### src/rtl/lfcc_pkg.sv
// Shared types and default constants for the LFCC soft-start sequencer.
package lfcc_pkg;

    localparam int LFCC_N_PERIOD          = 78;
    localparam int LFCC_PRECHARGE_PERIODS = 16;
    localparam int LFCC_RAMP_STEP_PERIODS = 8;
    localparam int LFCC_DUTY_MIN          = 1;
    localparam int DUTY_W                 = 7;

    typedef enum logic [2:0] {
        ST_IDLE      = 3'd0,
        ST_PRECHARGE = 3'd1,
        ST_RAMP      = 3'd2,
        ST_RUN       = 3'd3,
        ST_FAULT     = 3'd4
    } state_e;

    function automatic int imax(input int a, input int b);
        return (a > b) ? a : b;
    endfunction

endpackage

### src/rtl/lfcc_tick_counter.sv
// Saturating period_tick counter; done flags the tick that reaches terminal.
module lfcc_tick_counter #(
    parameter int CW = 5
) (
    input  logic          clk_i,
    input  logic          reset_i,
    input  logic          clear_i,
    input  logic          tick_i,
    input  logic [CW-1:0] terminal_i,
    output logic          done_o
);

    logic [CW-1:0] cnt_q, cnt_d;
    logic [CW:0]   cnt_inc;

    assign cnt_inc = {1'b0, cnt_q} + {{CW{1'b0}}, 1'b1};
    assign done_o  = tick_i && (cnt_inc >= {1'b0, terminal_i});

    always_comb begin
        cnt_d = cnt_q;
        if (clear_i) begin
            cnt_d = '0;
        end else if (tick_i && (cnt_q != '1)) begin
            cnt_d = cnt_inc[CW-1:0];
        end
    end

    always_ff @(posedge clk_i) begin
        if (reset_i) begin
            cnt_q <= '0;
        end else begin
            cnt_q <= cnt_d;
        end
    end

endmodule

### src/rtl/lfcc_sequencer.sv
// Flying-cap precharge / duty soft-start sequencer for the two-phase LFCC stage.
module lfcc_sequencer
    import lfcc_pkg::*;
#(
    parameter int N_PERIOD          = LFCC_N_PERIOD,
    parameter int PRECHARGE_PERIODS = LFCC_PRECHARGE_PERIODS,
    parameter int RAMP_STEP_PERIODS = LFCC_RAMP_STEP_PERIODS,
    parameter int DUTY_MIN          = LFCC_DUTY_MIN
) (
    input  logic              clk_pwm,
    input  logic              reset,
    input  logic              start,
    input  logic              fault,
    input  logic              fault_clr,
    input  logic              period_tick,
    input  logic [DUTY_W-1:0] duty_target,
    output logic [DUTY_W-1:0] duty,
    output logic              pwm_en,
    output logic              precharge_en,
    output logic [2:0]        state
);

    localparam int CW = $clog2(imax(PRECHARGE_PERIODS, RAMP_STEP_PERIODS)) + 1;

    state_e            state_q;
    logic [DUTY_W-1:0] duty_q;
    logic              pwm_en_q;
    logic              pre_en_q;
    logic [DUTY_W-1:0] tgt;
    logic              in_count;
    logic              cnt_clr;
    logic              cnt_done;
    logic [CW-1:0]     cnt_term;

    always_comb begin
        tgt = duty_target;
        if (duty_target == '0) begin
            tgt = DUTY_W'(DUTY_MIN);
        end else if (duty_target > DUTY_W'(N_PERIOD)) begin
            tgt = DUTY_W'(N_PERIOD);
        end
    end

    // Counter only runs while precharging or ramping; every exit or step restarts it.
    assign in_count = (state_q == ST_PRECHARGE) || (state_q == ST_RAMP);
    assign cnt_clr  = !in_count || fault || !start || cnt_done;
    assign cnt_term = (state_q == ST_PRECHARGE) ? CW'(PRECHARGE_PERIODS)
                                                : CW'(RAMP_STEP_PERIODS);

    lfcc_tick_counter #(
        .CW(CW)
    ) u_cnt (
        .clk_i     (clk_pwm),
        .reset_i   (reset),
        .clear_i   (cnt_clr),
        .tick_i    (period_tick),
        .terminal_i(cnt_term),
        .done_o    (cnt_done)
    );

    always_ff @(posedge clk_pwm) begin
        if (reset) begin
            state_q  <= ST_IDLE;
            duty_q   <= '0;
            pwm_en_q <= 1'b0;
            pre_en_q <= 1'b0;
        end else if (fault) begin
            state_q  <= ST_FAULT;
            duty_q   <= '0;
            pwm_en_q <= 1'b0;
            pre_en_q <= 1'b0;
        end else begin
            case (state_q)
                ST_IDLE: begin
                    if (start) begin
                        state_q  <= ST_PRECHARGE;
                        pre_en_q <= 1'b1;
                    end
                end
                ST_PRECHARGE: begin
                    if (!start) begin
                        state_q  <= ST_IDLE;
                        duty_q   <= '0;
                        pwm_en_q <= 1'b0;
                        pre_en_q <= 1'b0;
                    end else if (cnt_done) begin
                        state_q  <= ST_RAMP;
                        duty_q   <= DUTY_W'(DUTY_MIN);
                        pwm_en_q <= 1'b1;
                        pre_en_q <= 1'b0;
                    end
                end
                ST_RAMP: begin
                    if (!start) begin
                        state_q  <= ST_IDLE;
                        duty_q   <= '0;
                        pwm_en_q <= 1'b0;
                        pre_en_q <= 1'b0;
                    end else if (duty_q == tgt) begin
                        state_q <= ST_RUN;
                    end else if (cnt_done) begin
                        duty_q <= (duty_q < tgt) ? duty_q + DUTY_W'(1)
                                                 : duty_q - DUTY_W'(1);
                    end
                end
                ST_RUN: begin
                    if (!start) begin
                        state_q  <= ST_IDLE;
                        duty_q   <= '0;
                        pwm_en_q <= 1'b0;
                        pre_en_q <= 1'b0;
                    end else if (duty_q != tgt) begin
                        state_q <= ST_RAMP;
                    end
                end
                ST_FAULT: begin
                    if (fault_clr && !start) begin
                        state_q <= ST_IDLE;
                    end
                end
                default: begin
                    state_q  <= ST_FAULT;
                    duty_q   <= '0;
                    pwm_en_q <= 1'b0;
                    pre_en_q <= 1'b0;
                end
            endcase
        end
    end

    assign duty         = duty_q;
    assign pwm_en       = pwm_en_q;
    assign precharge_en = pre_en_q;
    assign state        = state_q;

endmodule

### config.mk
export PLATFORM = ihp-sg13g2
export DESIGN_NAME = lfcc_sequencer
export DESIGN_NICKNAME = d
export VERILOG_FILES = /design/src/rtl/lfcc_pkg.sv /design/src/rtl/lfcc_tick_counter.sv /design/src/rtl/lfcc_sequencer.sv
export SDC_FILE = /design/constraint.sdc
export NUM_CORES = 1
export LEC_CHECK = 0
export BUFFER_PORTS_ARGS = -buffer_cell sg13g2_buf_2
export CAP_MARGIN = 25
export CORE_MARGIN = 20
export CORE_UTILIZATION = 60
export CTS_CLUSTER_DIAMETER = 30
export DETAILED_ROUTE_END_ITERATION = 12
export HOLD_SLACK_MARGIN = 0.08
export PLACE_DENSITY = 0.84
export SLEW_MARGIN = 20
export SYNTH_ARGS = -nofsm -noshare
export SYNTH_HDL_FRONTEND = slang
export SYNTH_SLANG_ARGS = --single-unit
### constraint.sdc
create_clock -name clk_pwm -period 4 [get_ports clk_pwm]
set_clock_uncertainty 0.05 [all_clocks]
set_input_delay 0.2 -clock clk_pwm [delete_from_list [all_inputs] [get_ports clk_pwm]]
set_output_delay 0.2 -clock clk_pwm [all_outputs]
set_load 0.1 [all_outputs]
==> impl_metrics.yaml, run 1 <==
outcome:
  outcome: "finished, final reports clean"
grt:
  track_usage_pct: 6.754
  grt_max_degree: 9
  grt_pass1_vias: 1520
  grt_pass1_wl_um: 8481
  antenna_found_initial: 0
  grt_overflow: 0
setup_path:
  crit_path_end_kind: "flop"
  regToRegSetupSlack_ns: 2.11
  critPathMaxFanout: 7
  cp-start-kind: "flop"
  arrival_ns: 1.92
  crit_path_max_incr_delay_ns: 0.26
  path_buf_inv: 1
  crit_type: "flop to flop"
  cpMostUsedCell: "a221oi_1"
  path_cells: "nor2b_1 > o21ai_1 > a221oi_1 > a21o_2 > a221oi_1 > nor3_2 > buf_1 > mux2_2 > a21o_1 > and2_1"
  critPathTopFamily: "compound AO/OA/AOI/OAI gates"
  crit_slowest_cell: "dfrbpq_1"
  cp.required_ns: 4.03
placement:
  dp_hpwl_um: 3946
  io_buffers: 24
  place_ws_ns: 2.091
  place_area_um2: 2879
  gp_congestion: 0.5093
detailed_routing:
  wl_per_cell_um: 20.42
  viasPerCell: 6.193
  first_pass_iters: 4
  num_vias: 1505
  ant_nets: 0
  drtIter0Drc: 73
  routed_wl_um: 4962
  drcViolationCount: 0
clocking:
  cts_setup_buffers: 0
  post_cts_resized: 0
  cts_tree: "done"
  ctsRootBufferMaster: "buf_2"
  cts_made_buffers: 5
  cts.sinks: 17
  clock_latency_ns: 0.19
  clkTransAtPathRegs_ns: 0.05
  cts_buffer_depth: 2
  cts_max_level: 2
finish:
  design_area_um2: 2957
  nNetsFinal: 255
  syn2layout_area_growth_pct: 12.57
  layout-drive-gt1-share_pct: 16.46
  diodes: 0
synth:
  yosysTopAreaCell: "dfrbpq_1"
  synth_comb_area_leader: "simple AND/OR/NAND/NOR gates"
  synth_ff_type: "dfrbpq_1"
  synth-simple-area-share_pct: 35.15
  synthXorXnorAreaFrac_pct: 4.420
  yosysSeqAreaShare_pct: 31.70
  synth_compound_area_share_pct: 17.19
  synth_commonest_cells: "a21oi_1 (21), nor2_1 (18), dfrbpq_1 (17)"
  synthDominantCellAreaShare_pct: 31.70
  synth_area_leaders: "dfrbpq_1 (32%), a21oi_1 (7.3%), nor2_1 (5.0%)"
  yosysMostFrequentCell: "a21oi_1"
  yosysUniqueCellTypes: 34
  synth.ff_latch_count: 17
  avgSynthCellArea_um2: 13.47
  synthCells: 195
  yosysWarnings: 1
  syn_area_um2: 2627
  yosys-mux-area-fraction_pct: 2.970
floorplan:
  die_w_um: 106.2
  core_um2: 3977
  rows: 16
  fp.dieH_um: 106.2
  start_util_pct: 66.06
  pin_count: 25
  tapCellCount: 0
  dieArea_um2: 11270
pwr:
  internal-power_uw: 272.1
  ir_worst_vdd_mv: 1.150
  pwr-share-clk_pct: 19.5
  p_switching_uw: 67.32
  seqPwrFrac_pct: 68.7
  power_frac_comb_pct: 11.9
  power_density_nw_per_um2: 114.8
  power_uw: 339.5
  p_leak_uw: 0.07721
  power_switching_share_pct: 19.83
min_path:
  hp-class: "primary input to flop"
timing:
  setup_viol: 0
  timing.final.crit_share_pct: 47.21
  fin_crit_ns: 1.888
  tns_ns: 0
  fmax_ghz: 0.5296
  hold_slack_ns: 0.1436
  tightestPinTransition_ns: 0.3759
  setup_slack_ns: 2.112
  rsz0062_at_grt: "no"
  finalHoldViolCount: 0
  drv_slew: 0
  drv_fanout: 0
  maxSlewHeadroom_pct: 85.01
job:
  drv_cap: 0
-- cell families (layout without fill, tap and decap cells) --
family | Yosys count | after routing
mux | 4 | 4
xor+xnor | 8 | 8
simple gates | 97 | 97
compound gates | 45 | 45
buf+inv | 23 | 55
other cells | 1 | 17
flops | 17 | 17
-- worst register-to-register path: stages (launching register included) --
cell and delay, ns:
dfrbpq_1 0.26, nor2b_1 0.13, o21ai_1 0.09, a221oi_1 0.17
a21o_2 0.16, a221oi_1 0.09, nor3_2 0.20, buf_1 0.21
mux2_2 0.22, a21o_1 0.13, and2_1 0.07
-- routing by layer --
layer / routed length, µm / vias to the layer above / GRT usage [%]
Metal3: 2299 / 35 / 10.90
Metal2: 2534 / 694 / 16.88
Metal5: 0 / - / 0
Metal4: 128 / 0 / 0
Metal1: - / 776 / -
-- power by group through the flow --
stage	logic, µW	clock network (µW)	registers [µW]
2_1_floorplan	19.9	0	244
3_3_place_gp	37.6	0	237
3_5_place_dp	38.9	0	237
4_1_cts	39.0	67.9	233
5_1_grt	44.1	76.4	233
6_report	40.3	66.1	233
-- path summary, 6_finish.rpt --
kind / to / cells past startpoint / from
min: state[2] / 3 / fault
max reg2reg: duty[3] / 10 / duty[2]
max: duty[3] / 10 / duty[2]
min reg2reg: pwm_en / 2 / pwm_en
-- registers in the layout (all words and copies together) (netlist names) --
name / flops
precharge_en: 1
duty: 7
pwm_en: 1
state: 3
u_cnt.cnt_q: 5
-- what timing repair did --
action                                  4_1_cts  5_1_grt
endpoints found under the setup margin        0        0
hold buffers                                  0        1
endpoints found under the hold margin         0        1
-- per-stage QoR --
| step | std cells | utilization (%) |
|---|---|---|
| floorplan | 211 | - |
| global placement | 234 | 72.40 |
| detailed placement | 234 | 72.40 |
| CTS | 242 | 73.95 |
| global route | 243 | 74.36 |
| finish | 243 | 74.36 |
-- placed cells by master, fill, tap and decap left out, drive strengths merged, types with 3 or more instances in the layout --
master	n
nand2	10
nand3	13
inv	17
xnor2	5
and4	3
nand4	7
nand3b	5
or2	4
a21oi	21
nor2b	8
dfrbpq	17
o21ai	13
nor3	9
nor2	18
xor2	3
nand2b	9
nor4	4
a221oi	3
mux2	4
buf	37
tiehi	17
a21o	6
-- cell type report --
cell class              instances  area (µm²)
multi-input cells             154        1569
repair buffers                 33       292.1
flip-flops and latches         17       832.8
clock inverters                 3       16.33
fillers                       193        1020
inverters                      14       78.02
tie cells                      17       123.4
clock buffers                   5       45.36
Note: power is estimated with default switching activity, not from simulation.
==> inputs of run 2 (changes only) <==
CORE_UTILIZATION = 52   (was 60)
PLACE_DENSITY = 0.77   (was 0.84)
clock period = 1.7 ns   (was 4 ns; I/O delays follow)
==> impl_metrics.yaml, run 2 (synthesis results as in run 1) <==
outcome:
  outcome: "finished, final reports clean"
floorplan:
  tapCellCount: 0
  rows: 18
  dieArea_um2: 12340
  core_um2: 4801
  start_util_pct: 54.72
  die_w_um: 111.1
  fp.dieH_um: 111.1
  pin_count: 25
detailed_routing:
  wl_per_cell_um: 19.21
  viasPerCell: 5.742
  wl_metal2_um: 2573
  num_vias: 1470
  wl_metal3_um: 2212
  ant_nets: 0
  routed_wl_um: 4919
  drtIter0Drc: 71
  routed-wl-metal4_um: 133
  first_pass_iters: 4
  drcViolationCount: 0
pwr:
  ir_worst_vdd_mv: 2.082
  p_leak_uw: 0.1155
  power_density_nw_per_um2: 273.6
timing:
  setup_slack_ns: 0.05958
  hold_slack_ns: 0.1008
  setup_viol: 0
  drv_slew: 0
  rsz0062_at_grt: "yes"
  timing.final.crit_share_pct: 96.50
  drv_fanout: 0
  finalHoldViolCount: 0
  fin_crit_ns: 1.640
  tightestPinTransition_ns: 0.2869
  fmax_ghz: 0.6096
  maxSlewHeadroom_pct: 88.56
setup_path:
  crit_path_end_kind: "flop"
  cp-start-kind: "flop"
  regToRegSetupSlack_ns: 0.06
  critPathMaxFanout: 5
  crit_type: "flop to flop"
  cp.required_ns: 1.71
  arrival_ns: 1.65
grt:
  grt_overflow: 0
  grt_pass1_vias: 1448
  track_usage_pct: 5.662
  grt_max_degree: 9
  grt_pass1_wl_um: 7992
  antenna_found_initial: 0
placement:
  dp.cells: 240
  dp_hpwl_um: 3757
  place_area_um2: 2934
  gp_congestion: 0.5037
  io_buffers: 24
  place_ws_ns: -0.02102
min_path:
  hp-class: "primary input to flop"
clocking:
  ctsRootBufferMaster: "buf_4"
  clock_latency_ns: 0.18
  cts_buffer_depth: 2
  cts.sinks: 17
  clkTransAtPathRegs_ns: 0.04
  cts_made_buffers: 5
  cts_max_level: 2
  cts_tree: "done"
finish:
  nNetsFinal: 268
  syn2layout_area_growth_pct: 19.20
  fin_util_pct: 65.23
  design_area_um2: 3132
  final_cells: 256
  layout_common_cells: "buf_2 (25), a21oi_1 (19), buf_1 (18), nor2_1 (17), tiehi (17)"
  final_common_cell: "buf_2"
  diodes: 0
  layout-drive-gt1-share_pct: 20.31
  largest_reg_flops: 7
job:
  drv_cap: 0
-- run 2: cell types whose count changed in the layout (fill, tap and decap cells not counted), sizes merged --
| cell | previous run | this run |
|---|---|---|
| buf | 37 | 48 |
| dlygate4sd3 | 1 | 3 |
-- run 2: timing repair --
| action | CTS | global route |
|---|---|---|
| hold endpoints to repair | 2 | 0 |
| setup buffers | 0 | 5 |
| hold buffers | 3 | 0 |
| resized for setup | 0 | 6 |
| setup endpoints to repair | 0 | 7 |
-- run 2: worst paths after layout --
check / endpoint / start / depth (start not counted)
max: duty[5] / duty[2] / 10
max reg2reg: duty[5] / duty[2] / 10
min: state[0] / start / 3
min reg2reg: pwm_en / pwm_en / 2
-- run 2: metrics by stage --
stage / total power [µW] / TNS, ns
finish: 856.9 / 0
global route: 890.2 / -0.07285
CTS: 861.0 / 0
detailed placement: 650.6 / -0.03711
global placement: 649.6 / 0
floorplan: 621.6 / -0.01694
-- run 2: area by class of cell --
| type | count | area (µm²) |
|---|---|---|
| clock buffer | 5 | 72.58 |
| clock inverter | 3 | 16.33 |
| fill | 270 | 1669 |
| inverter | 14 | 78.02 |
| multi-input combinational | 154 | 1591 |
| sequential | 17 | 843.7 |
| tie | 17 | 123.4 |
| timing repair buffer | 46 | 406.4 |
-- run 2: report_power, final --
part | total [µW] | switching [µW] | internal [µW]
combinational | 100 | 63.8 | 36.2
clock | 205 | 92.2 | 113
sequential | 552 | 3.89 | 548
-- run 2: worst max-delay path: stages, from the launching register on --
cell	delay (ns)
dfrbpq_2	0.21
nor2b_2	0.11
o21ai_1	0.08
a221oi_1	0.17
a21o_2	0.16
a221oi_1	0.09
nor3_2	0.16
buf_1	0.12
mux2_2	0.18
mux2_1	0.14
a21oi_2	0.07
-- run 2: routing by layer --
| metal | up-vias | share of wire (%) | track usage [%] |
|---|---|---|---|
| Metal1 | 805 | - | - |
| Metal2 | 636 | 52 | 14.66 |
| Metal3 | 29 | 45 | 8.762 |
| Metal4 | 0 | 2.7 | 0 |
| Metal5 | - | 0 | 0 |
==> inputs of run 3 (changes only) <==
ABC_AREA = 1   (was default)
CORE_UTILIZATION = 51   (was 52)
==> impl_metrics.yaml, run 3 <==
outcome:
  outcome: "finished, final reports clean"
grt:
  use_metal4_pct: 0
  grt_pass1_wl_um: 7632
  metal2_usage_pct: 15.09
  grt_overflow: 0
  use_metal3_pct: 8.333
  antenna_found_initial: 0
  track_usage_pct: 5.629
  grt_max_degree: 9
  top_usage_layer: "Metal2"
  grt_pass1_vias: 1394
synth:
  synth.ff_latch_count: 17
  synth_ff_type: "dfrbpq_1"
  synth_commonest_cells: "nand2_1 (37), inv_1 (34), nor2_1 (24)"
  syn_area_um2: 2395
  yosysWarnings: 1
  synth_area_leaders: "dfrbpq_1 (35%), nand2_1 (11%), inv_1 (7.7%)"
  synthCells: 204
  synth_compound_area_share_pct: 13.48
  synthDominantCellAreaShare_pct: 34.77
  yosysUniqueCellTypes: 24
  yosysTopAreaCell: "dfrbpq_1"
  synth_comb_area_leader: "simple AND/OR/NAND/NOR gates"
  synthXorXnorAreaFrac_pct: 2.424
  yosysSeqAreaShare_pct: 34.77
  synth-simple-area-share_pct: 39.70
  yosysMostFrequentCell: "nand2_1"
  yosys-mux-area-fraction_pct: 0
  avgSynthCellArea_um2: 11.74
placement:
  io_buffers: 24
  gp_congestion: 0.4908
  dp_hpwl_um: 3665
  dp.cells: 260
finish:
  syn2layout_area_growth_pct: 27.27
  final_cells: 277
  layout-drive-gt1-share_pct: 23.10
  diodes: 0
  nNetsFinal: 289
  layout_common_cells: "inv_1 (35), nand2_1 (33), buf_2 (29), nor2_1 (23), buf_1 (22)"
  final_common_cell: "inv_1"
  fin_util_pct: 69.59
  largest_reg_flops: 7
  fillers: 233
detailed_routing:
  first_pass_iters: 4
  wl_per_cell_um: 16.54
  ant_nets: 0
  drtIter0Drc: 59
  routed_wl_um: 4582
  viasPerCell: 5.130
  drcViolationCount: 0
  num_vias: 1421
timing:
  maxSlewHeadroom_pct: 91.12
  drv_slew: 0
  tightestPinTransition_ns: 0.2228
  rsz0062_at_grt: "yes"
  drv_fanout: 0
  finalHoldViolCount: 0
  fmax_ghz: 0.6210
  hold_slack_ns: 0.1204
  timing.final.crit_share_pct: 94.73
  setup_viol: 0
  fin_crit_ns: 1.610
pwr:
  pwr-share-clk_pct: 18.7
  power_density_nw_per_um2: 281.3
  p_leak_uw: 0.09677
  power_frac_comb_pct: 16.4
  power_uw: 857.6
  p_switching_uw: 199.8
  power_switching_share_pct: 23.29
  ir_worst_vdd_mv: 2.332
  internal-power_uw: 657.7
  seqPwrFrac_pct: 64.9
floorplan:
  dieArea_um2: 11780
  die_w_um: 108.5
  core_um2: 4380
  fp.dieH_um: 108.5
  rows: 17
  start_util_pct: 54.68
  pin_count: 25
  tapCellCount: 0
setup_path:
  cp-start-kind: "flop"
  crit_path_end_kind: "flop"
  crit_slowest_cell: "dfrbpq_2"
  cp.required_ns: 1.74
  crit_path_max_incr_delay_ns: 0.23
  arrival_ns: 1.65
  path_buf_inv: 1
  critPathMaxFanout: 7
  path_cells: "buf_8 > nand3_1 > a21oi_1 > nor2_1 > nand2_1 > nand2_2 > nand2_2 > nand2_2 > nand2_2 > nand2_2 > nor2_2 > a21oi_2 > nand2_2 > nand3_1 > nand2_2 > nand2_2 > nand2_1 > nand2_1 > nand3_1 > a21oi_1"
  critPathTopFamily: "simple AND/OR/NAND/NOR gates"
  crit_type: "flop to flop"
  cpMostUsedCell: "nand2_2"
clocking:
  cts_tree: "done"
  cts_max_level: 2
  clkTransAtPathRegs_ns: 0.06
  ctsRootBufferMaster: "buf_2"
  cts.sinks: 17
  clock_latency_ns: 0.20
  cts_made_buffers: 5
  cts_buffer_depth: 2
job:
  drv_cap: 0
min_path:
  hp-class: "primary input to flop"
[run 3: power by group through the flow]
stage | registers (µW) | logic [µW] | clock network [µW]
2_1_floorplan | 597 | 62.7 | 0
3_3_place_gp | 566 | 130 | 0
3_5_place_dp | 566 | 132 | 0
4_1_cts | 556 | 136 | 164
5_1_grt | 556 | 154 | 180
6_report | 556 | 141 | 160
[run 3: repair_timing]
action,4_1_cts,5_1_grt
setup buffers,0,6
resized for setup,0,11
hold endpoints to repair,3,0
hold buffers,3,0
setup endpoints to repair,0,6
[run 3: routing by layer]
| layer | vias to the layer above | routed length [µm] | share of wire [%] |
|---|---|---|---|
| Metal5 | - | 0 | 0 |
| Metal2 | 603 | 2590 | 57 |
| Metal3 | 21 | 1895 | 41 |
| Metal4 | 0 | 96 | 2.1 |
| Metal1 | 797 | - | - |
[run 3: cell families after synthesis]
logic type | Yosys count
xor+xnor | 4
buf+inv | 37
flops | 17
other cells | 1
compound gates | 33
simple gates | 112
[run 3: per-stage QoR]
| stage | area (µm²) | TNS (ns) | setup WS (ns) |
|---|---|---|---|
| 2_1_floorplan | 2526 | 0 | 0.003013 |
| 3_3_place_gp | 2843 | -0.002164 | -0.002164 |
| 3_5_place_dp | 2843 | -0.1873 | -0.07340 |
| 4_1_cts | 2954 | 0 | 0.05106 |
| 5_1_grt | 3048 | -0.2312 | -0.09638 |
| 6_report | 3048 | 0 | 0.08957 |
[run 3: worst paths after layout]
| check | start | endpoint | slack [ns] | cells after the start |
|---|---|---|---|---|
| worst max-delay path | duty[1] | duty[5] | 0.09 | 20 |
| worst min-delay path | fault_clr | state[1] | 0.12 | 4 |
| worst max register to register | duty[1] | duty[5] | 0.09 | 20 |
| worst min register to register | pwm_en | pwm_en | 0.26 | 2 |
[run 3: final cells by class]
cell class	count	area [µm²]	area share [%]
clock inverter	3	16.33	0.5357
tie	17	123.4	4.048
sequential	17	845.5	27.74
inverter	36	210.5	6.905
timing repair buffer	50	450.0	14.76
clock buffer	5	45.36	1.488
multi-input combinational	149	1357	44.52
[run 3: worst reg2reg max path, stage by stage (launching register included)]
cell	delay, ns
dfrbpq_2	0.23
buf_8	0.09
nand3_1	0.08
a21oi_1	0.08
nor2_1	0.05
nand2_1	0.05
nand2_2	0.05
nand2_2	0.04
nand2_2	0.05
nand2_2	0.04
nand2_2	0.12
nor2_2	0.10
a21oi_2	0.05
nand2_2	0.04
nand3_1	0.10
nand2_2	0.07
nand2_2	0.06
nand2_1	0.05
nand2_1	0.05
nand3_1	0.05
a21oi_1	0.05
